File: src/rtl/timer_bus.sv
// Memory-mapped interval timer: prescaled 32-bit counter with compare/auto-reload,
// sticky W1C status and registered interrupt. Define TIMER_PRESCALE_EN to build the prescaler.
module timer_bus #(
  parameter int          ADDR_W        = 5,
  parameter logic [31:0] RESET_COMPARE = 32'hFFFF_FFFF
) (
  input  logic              clk,
  input  logic              rst,
  input  logic              bus_req,
  input  logic              bus_we,
  input  logic [ADDR_W-1:0] bus_addr,
  input  logic [31:0]       bus_wdata,
  output logic [31:0]       bus_rdata,
  output logic              bus_ack,
  output logic              timer_int
);

  logic [2:0]  ctrl;
  logic [31:0] count;
  logic [31:0] count_nxt;
  logic [31:0] compare;
  logic        match;
  logic        ovf;
  logic        tick;
  logic [31:0] prescale_rd;
  logic [31:0] rd_mux;
  logic [2:0]  sel;
  logic        access;
  logic        wr_ctrl;
  logic        wr_count;
  logic        wr_compare;
  logic        wr_status;
  logic        cnt_eq_cmp;
  logic        cnt_max;
  logic        set_match;
  logic        set_ovf;
  logic        unused_addr;

  // A request arriving during the ack cycle is the tail of the previous access.
  assign access      = bus_req && !bus_ack;
  assign sel         = bus_addr[4:2];
  assign unused_addr = ^bus_addr[1:0];

  assign wr_ctrl    = access && bus_we && (sel == 3'd0);
  assign wr_count   = access && bus_we && (sel == 3'd2);
  assign wr_compare = access && bus_we && (sel == 3'd3);
  assign wr_status  = access && bus_we && (sel == 3'd4);

`ifdef TIMER_PRESCALE_EN
  logic [31:0] prescale;
  logic [31:0] pre_cnt;
  logic        wr_prescale;

  assign wr_prescale = access && bus_we && (sel == 3'd1);
  assign tick        = ctrl[0] && (pre_cnt == prescale);
  assign prescale_rd = prescale;

  always_ff @(posedge clk) begin
    if (!rst) begin
      prescale <= '0;
      pre_cnt  <= '0;
    end else begin
      if (wr_prescale) prescale <= bus_wdata;
      if (wr_prescale || wr_count) pre_cnt <= '0;
      else if (ctrl[0]) pre_cnt <= tick ? '0 : pre_cnt + 32'd1;
    end
  end
`else
  assign tick        = ctrl[0];
  assign prescale_rd = '0;
`endif

  assign cnt_eq_cmp = (count == compare);
  assign cnt_max    = &count;
  assign set_match  = tick && cnt_eq_cmp;
  // A match with auto-reload returns to 0 without wrapping, so it is not an overflow.
  assign set_ovf    = tick && cnt_max && !(cnt_eq_cmp && ctrl[1]);

  always_comb begin
    count_nxt = count;
    if (wr_count) begin
      count_nxt = bus_wdata;
    end else if (tick) begin
      if (cnt_eq_cmp && ctrl[1]) count_nxt = '0;
      else count_nxt = count + 32'd1;
    end
  end

  always_comb begin
    rd_mux = '0;
    case (sel)
      3'd0:    rd_mux = {29'd0, ctrl};
      3'd1:    rd_mux = prescale_rd;
      3'd2:    rd_mux = count;
      3'd3:    rd_mux = compare;
      3'd4:    rd_mux = {30'd0, ovf, match};
      default: rd_mux = '0;
    endcase
  end

  always_ff @(posedge clk) begin
    if (!rst) begin
      bus_ack   <= 1'b0;
      bus_rdata <= '0;
      ctrl      <= '0;
      count     <= '0;
      compare   <= RESET_COMPARE;
      match     <= 1'b0;
      ovf       <= 1'b0;
      timer_int <= 1'b0;
    end else begin
      bus_ack   <= access;
      bus_rdata <= (access && !bus_we) ? rd_mux : '0;
      if (wr_ctrl) ctrl <= bus_wdata[2:0];
      if (wr_compare) compare <= bus_wdata;
      count     <= count_nxt;
      match     <= set_match | (match & ~(wr_status & bus_wdata[0]));
      ovf       <= set_ovf | (ovf & ~(wr_status & bus_wdata[1]));
      timer_int <= ctrl[2] & (match | ovf);
    end
  end

endmodule

File: config.mk
export PLATFORM = asap7
export DESIGN_NAME = timer_bus
export DESIGN_NICKNAME = d
export VERILOG_FILES = /design/src/rtl/timer_bus.sv
export SDC_FILE = /design/constraint.sdc
export NUM_CORES = 1
export LEC_CHECK = 0
export BUFFER_PORTS_ARGS = -buffer_cell BUFx2_ASAP7_75t_R
export CORE_MARGIN = 0.75
export CORE_UTILIZATION = 40
export CORNER = TC
export CTS_CLUSTER_DIAMETER = 40
export DETAILED_ROUTE_END_ITERATION = 7
export PLACE_DENSITY_LB_ADDON = 0.3
export SYNTH_ARGS = -nofsm -noshare
export SYNTH_HDL_FRONTEND = slang
export SYNTH_SLANG_ARGS = --single-unit
export TNS_END_PERCENT = 30
File: constraint.sdc
# times in ps, capacitances in fF
create_clock -name clk -period 500 [get_ports clk]
set_input_delay 0 -clock clk [delete_from_list [all_inputs] [get_ports clk]]
set_output_delay 0 -clock clk [all_outputs]
set_load 5 [all_outputs]
# Word-level counts from Yosys, hierarchy flattened

Cells that the tools add are included.
W data, S select, Z words.

Register bits after elaboration: 103
Input port bits: 41
Output and inout port bits: 34
Word-level logic and storage cells: 45

Add/sub/neg operators: 1
Equality and inequality tests: 4
Multiplexer cells: 4
Bitwise logic cells: 10
Reduce and logical (&&, ||, !) cells: 18

Operators by type and width:

| operator                | count |
|---|---|
| $pmux W32 S4            | 1 |
| $mux W32                | 3 |
| $add A32 B1 Y32 const B | 1 |
| $eq A32 B32 Y1          | 1 |
| $reduce_and A32 Y1      | 1 |
| $logic_and A1 B1 Y1     | 11 |
| $eq A3 B2 Y1 const B    | 2 |
| $and A1 B1 Y1           | 5 |
| $eq A3 B3 Y1 const B    | 1 |
| $logic_not A1 Y1        | 3 |
| $logic_not A3 Y1        | 1 |
| $or A1 B1 Y1            | 3 |
| $not A1 Y1              | 2 |
| $reduce_and A2 Y1       | 1 |
| $reduce_bool A2 Y1      | 1 |

# Depth between registers and ports, before layout

Gate-level depths: netlist of run 1.

Depth in word-level cells: 8
Gate-level depth with buffers: 10
Depth with buffers taken out: 6

# Worst setup path before layout of run 1

Ideal clock, no wire load.

Path type: register to register
Start: reg count[6]
End: reg count[15]
Setup time: 6.8 ps
Arrival: 342.4 ps
Data required time: 493.2 ps
Path slack: 150.8 ps
Cell stages (with the launch flop): 8
Buffers on the path: 1
Period minus slack after synthesis: 349.2 ps
Cell sequence: DFFHQNx1 > XOR2x2 > OR4x1 > OR5x1 > OR5x1 > OA211x2 > BUFx6f > AO33x2

Cells in the longest elaborated chain, start to end: 5
Elaborated cells between the ends (all ways): 6

RTL lines:

| element                                                                 | line | RTL |
|---|---|---|
| start: declaration                                                      | 19   | `logic [31:0] count;` |
| start signal: assignment                                                | 116  | `count <= count_nxt;` |
| parallel branches: the longest is 2 deep, another holds $add A32 B1 Y32 | n/a  |  |
| $mux W32 *                                                              | 84   | `if (cnt_eq_cmp && ctrl[1]) count_nxt = '0;` |
| $mux W32 *                                                              | 83   | `end else if (tick) begin` |
| $mux W32 *                                                              | 81   | `if (wr_count) begin` |

Every way passes the cells marked *. The select of a mux whose other input is x is not followed.
A chain may end at the register's enable or synchronous reset.

# Worst setup path in the final report of run 1

Start: reg count[15]
End: reg count[5]

Cells in the longest elaborated chain, start to end: 5

RTL lines:

| element             | line | RTL |
|---|---|---|
| $eq A32 B32 Y1      | 73   | `assign cnt_eq_cmp = (count == compare);` |
| $logic_and A1 B1 Y1 | 84   |  |
| $mux W32            | 84   |  |
| $mux W32            | 83   |  |
| $mux W32            | 81   |  |

Every way passes these cells. The select of a mux whose other input is x is not followed.

==> metrics.yaml, run 1 <==
timing:
  worst_pin_slew_ps: 235
  tns_ps: 0
  slew_violations: 0
  fin_ws_ps: 91.0
  fmax_mhz: 2440
  finalCritPeriodShare: 0.818
  finalSetupViolations: 0
  hold_viol_final: 0
  rsz0062_at_grt: "false"
  relSlewSlack: 0.266
  min_period_ps: 409
  fin_worst_skew_ps: 5.38
critical_path:
  cp_cell_sequence: "XOR2x1 -> OR4x1 -> OR4x1 -> OR5x1 -> OA211x2 -> AO33x2 -> BUFx2"
  crit_fanout: 13
  timing.rr.end: "count[5]$_SDFFE_PN0P_"
  critPathBufInv: 1
  ff2ff_path_depth: 7
  critical_path.endpoint: "count[5]$_SDFFE_PN0P_"
  cp.depth: 7
  worstPathRequired_ps: 568
  cp-startpoint: "count[15]$_SDFFE_PN0P_"
  slowest_stage: "DFFHQNx1"
  path_common_cell: "OR4x1"
  cpPeakStageDelay_ps: 85
  path_class: "reg -> reg"
  cp_top_family: "simple AND/OR/NAND/NOR gates"
  worstReg2RegStart: "count[15]$_SDFFE_PN0P_"
  end_kind: "flop"
  r2r_setup_slack_ps: 91
  worst_setup_path_start_kind: "flop"
  worstPathArrival_ps: 477
placed_design:
  post-place-ws_ps: 117
  port_buffers: 72
  placedCellCount: 740
  gp_congestion: 0.539
  dp_hpwl_um: 1140
yosys:
  ys.warnings.count: 1
  synth_sequential_area_ratio: 0.378
  synthesis.nets: 649
  synth_cell_types: 29
  yosys.area.top_type: "DFFHQNx1"
  synth-seq-cells: 103
  synthTopCellsByArea: "DFFHQNx1 (38%), XOR2x2 (7.7%), AO21x1 (6.2%)"
  syn_area_per_cell_um2: 0.131
  synth_top_area_frac: 0.378
  syn-cell-area_um2: 79.4
  syn-instance-count: 608
route:
  viasPerCell: 6.90
  num_vias: 5947
  first_iter_violations: 143
  drtPass1Iterations: 5
  ant_nets: 0
  drt_wl_total_um: 1710
  wl_per_cell_um: 1.99
  drc: 0
floorplanning:
  dieArea_um2: 243
  die_y_um: 15.6
  start_util: 0.411
  num_rows: 51
  die_x_um: 15.6
  coreArea_um2: 193
  io_pins: 75
power:
  ir_worst_vdd_mv: 2.94
  p_per_area_mw_per_mm2: 5290
  power_mw: 0.502
  p_leak_nw: 93.5
cells_and_area:
  finalNonFillerCells: 862
  syn_to_final_growth_pct: 19.4
  fin_util: 0.491
  drive_gt1_frac: 0.429
  fin_nets: 796
  diodes: 0
hold_path:
  hold_path_depth: 5
  hold_path_class: "in -> reg"
global_route:
  grt_pass1_wl_um: 2730
  grt.total_usage: 0.0872
  grt_max_degree: 61
  overflow: 0
  grt_pass1_vias: 5739
run_status:
  status: "complete, no violations"
clock_network:
  cts_root_buf: "BUFx4"
  clk_latency_ps: 68
  ctsLongestPathBuffers: 2
  path_clk_slew_ps: 32
  cts_sinks: 103
  cts_resized: 0
  htree_levels: 3
  cts_tree: "built"
  cts-buffers-inserted: 9
flow_run:
  cap_violations: 0
## worst min path at each step
stage	slack, ps	start	endpoint
final	5	bus_req	bus_ack$_SDFF_PN0_
after global routing	0.2	bus_req	bus_ack$_SDFF_PN0_
after CTS	0.6	bus_req	bus_ack$_SDFF_PN0_
after detailed placement	28	bus_req	bus_ack$_SDFF_PN0_
after global placement	27	bus_req	bus_ack$_SDFF_PN0_
after floorplan	5	bus_req	bus_ack$_SDFF_PN0_
## synthesized netlist by cell type (all sizes together)
master	count
AND2	41
AND3	19
AND4	2
AND5	1
AO21	56
AO22	9
AO32	11
AO33	6
AOI21	1
BUF	49
DFFHQN	103
INV	55
NAND2	48
NAND3	1
NOR2	20
OA21	5
OA211	14
OA31	2
OAI21	10
OAI22	29
OR2	12
OR3	37
OR4	27
OR5	3
XNOR2	7
XOR2	40
## where the power goes
part	total, mW	leakage, nW	switching (mW)	internal (mW)
combinational	0.0514	67.0	0.0252	0.0262
clock	0.200	4.11	0.0836	0.116
sequential	0.251	22.4	0.00468	0.246
total	0.502	93.5	0.113	0.388
## per-layer routing
| metal | vias up | GRT usage | wire length (um) |
|---|---|---|---|
| M1 | 2378 | - | - |
| M6 | 0 | 0 | 0 |
| M5 | 0 | 0.0214 | 46 |
| M7 | - | 0 | 0 |
| M3 | 359 | 0.187 | 883 |
| M4 | 64 | 0.0259 | 148 |
| M2 | 3146 | 0.188 | 633 |
## sequential cells by signal (all words and copies together), names as in the netlist
signal	flops
ctrl	3
bus_rdata	32
match	1
bus_ack	1
compare	32
count	32
timer_int	1
ovf	1
## cell type report
class	count	area [um2]
Tap cell	102	2.97
Sequential cell	103	30.0
Fill cell	992	98.5
Inverter	55	2.41
Timing Repair Buffer	185	13.6
Clock buffer	16	2.87
Multi-Input combinational cell	401	43.0
## worst min-delay path, delay by kind of cell
kind / cells / cell delay [ps]
simple gates: 1 / 16
buf+inv: 4 / 73
## cells in the final DEF (no fill, tap or decap), drive strengths merged
cell type | synthesis | final
BUF | 49 | 201
DFFHQN | 103 | 103
AO21 | 56 | 56
INV | 55 | 55
NAND2 | 48 | 48
AND2 | 41 | 41
XOR2 | 40 | 40
OR3 | 37 | 37
OAI22 | 29 | 29
OR4 | 27 | 27
NOR2 | 20 | 20
AND3 | 19 | 19
OA211 | 14 | 14
OR2 | 12 | 12
AO32 | 11 | 11
OAI21 | 10 | 10
AO22 | 9 | 9
XNOR2 | 7 | 7
AO33 | 6 | 6
OA21 | 5 | 5
OR5 | 3 | 3
OA31 | 2 | 2
AND4 | 2 | 2
NAND3 | 1 | 1
AND5 | 1 | 1
AOI21 | 1 | 1
## timing repair
action,4_1_cts,5_1_grt
endpoints found under the hold margin,73,3
setup buffers,0,0
hold buffers,103,3
## kinds of logic (layout without fill, tap and decap cells)
kind of cell / Yosys count / in the layout / share of synthesized area
simple gates: 211 / 211 / 0.240
xor+xnor: 47 / 47 / 0.0952
flops: 103 / 103 / 0.378
compound gates: 143 / 143 / 0.206
buf+inv: 104 / 256 / 0.0811
## stage by stage
stage / cell area (um2) / hold WS (ps)
2_1_floorplan: 79.4 / 4.67
3_3_place_gp: 84.2 / 26.9
3_5_place_dp: 84.2 / 28.5
4_1_cts: 94.6 / 0.627
5_1_grt: 94.8 / 0.162
6_report: 94.8 / 5.08
Power figures use the tool's default switching activity.
==> run 2: changes to the inputs <==
Clock period 500 ps to 365 ps, I/O delays scaled along.
==> metrics.yaml, run 2 (synthesized netlist as in run 1, its figures left out) <==
placed_design:
  dp_hpwl_um: 1240
  gp_congestion: 0.543
  port_buffers: 72
  placed_area_um2: 88.3
  placedCellCount: 785
  post-place-ws_ps: 19.6
clock_network:
  htree_levels: 3
  cts_sinks: 103
  cts_resized: 0
  clk_latency_ps: 69
  ctsLongestPathBuffers: 2
  cts_tree: "built"
  cts-buffers-inserted: 9
  path_clk_slew_ps: 31
  cts_root_buf: "BUFx4"
timing:
  rsz0062_at_grt: "false"
  slew_violations: 0
  relSlewSlack: 0.342
  tns_ps: 0
  worst_pin_slew_ps: 211
  finalSetupViolations: 0
  finalCritPeriodShare: 0.977
  hold_viol_final: 0
  min_period_ps: 357
  hold_ws_ps: 3.34
  fmax_mhz: 2800
  fin_worst_skew_ps: 5.35
  fin_ws_ps: 8.24
route:
  wl_per_cell_um: 2.01
  ant_nets: 0
  drtPass1Iterations: 4
  num_vias: 6288
  drc: 0
  wl_m2_um: 691
  drt_wl_total_um: 1840
  first_iter_violations: 77
  viasPerCell: 6.86
  routed-wl-m3_um: 954
  wl_m4_um: 145
critical_path:
  worst_setup_path_start_kind: "flop"
  cp-startpoint: "compare[15]$_SDFFE_PN1P_"
  worstPathRequired_ps: 431
  worstReg2RegStart: "compare[15]$_SDFFE_PN1P_"
  path_class: "reg -> reg"
  crit_fanout: 7
  worstPathArrival_ps: 423
  end_kind: "flop"
global_route:
  overflow: 0
  grt_pass1_vias: 6038
  grt_pass1_wl_um: 2930
  grt.total_usage: 0.0936
  grt_max_degree: 54
power:
  power_mw: 0.627
  p_per_area_mw_per_mm2: 6360
  p_leak_nw: 102
  ir_worst_vdd_mv: 2.51
flow_run:
  cap_violations: 0
cells_and_area:
  diodes: 0
  fin_util: 0.510
  final_common_cell: "BUFx2"
  finalNonFillerCells: 916
  reg_top3: "bus_rdata x32, compare x32, count x32"
  multi_input_comb_area_um2: 43.1
  fill_cells: 1025
  fin_nets: 850
  fin_area_um2: 98.7
  syn_to_final_growth_pct: 24.2
  layout.cells.most_common_list: "BUFx2 (186), DFFHQNx1 (103), AO21x1 (56), INVx1 (55), BUFx3 (51)"
  seqCellArea_um2: 30.0
  drive_gt1_frac: 0.467
hold_path:
  hold_path_class: "in -> reg"
  hp-start: "bus_req"
floorplanning:
  start_util: 0.411
  dieArea_um2: 243
  die_x_um: 15.6
  io_pins: 75
  num_rows: 51
  die_y_um: 15.6
  coreArea_um2: 193
run_status:
  status: "complete, no violations"
-- run 2: final cells by class --
class,count,area share
tap,102,0.0301
clock buffer,12,0.0166
clock inverter,4,0.00296
multi-input combinational,402,0.437
inverter,55,0.0244
timing repair buffer,238,0.185
sequential,103,0.304
-- run 2: power by group --
| group | switching (mW) | total (mW) | leakage (nW) | internal (mW) |
|---|---|---|---|---|
| Clock | 0.117 | 0.208 | 2.47 | 0.0905 |
| Sequential | 0.00363 | 0.341 | 22.4 | 0.337 |
| Combinational | 0.0390 | 0.0788 | 77.2 | 0.0397 |
| Total | 0.160 | 0.627 | 102 | 0.468 |
-- run 2: metal layers --
layer  vias to the layer above  GRT usage
M7                           -          0
M6                           2          0
M5                           3     0.0241
M4                          60     0.0170
M3                         386      0.204
M2                        3348      0.207
M1                        2489          -
-- run 2: final timing paths --
path	endpoint	slack, ps	cells after the start
min	bus_ack$_SDFF_PN0_	3	5
min reg2reg	bus_rdata[27]$_SDFF_PN0_	72	2
max	count[9]$_SDFFE_PN0P_	8	7
max reg2reg	count[9]$_SDFFE_PN0P_	8	7
-- run 2: worst max-delay path: stages (launching register included) --
cell and delay (ps):
DFFHQNx1 63, XOR2x1 30, OR4x1 44, OR4x1 44, OR5x1 65, OA211x2 52, AO32x1 36, BUFx2 19
-- run 2: repair_timing --
action,CTS,global route
hold buffers,112,1
setup endpoints to repair,0,7
hold endpoints to repair,73,1
setup buffers,0,1
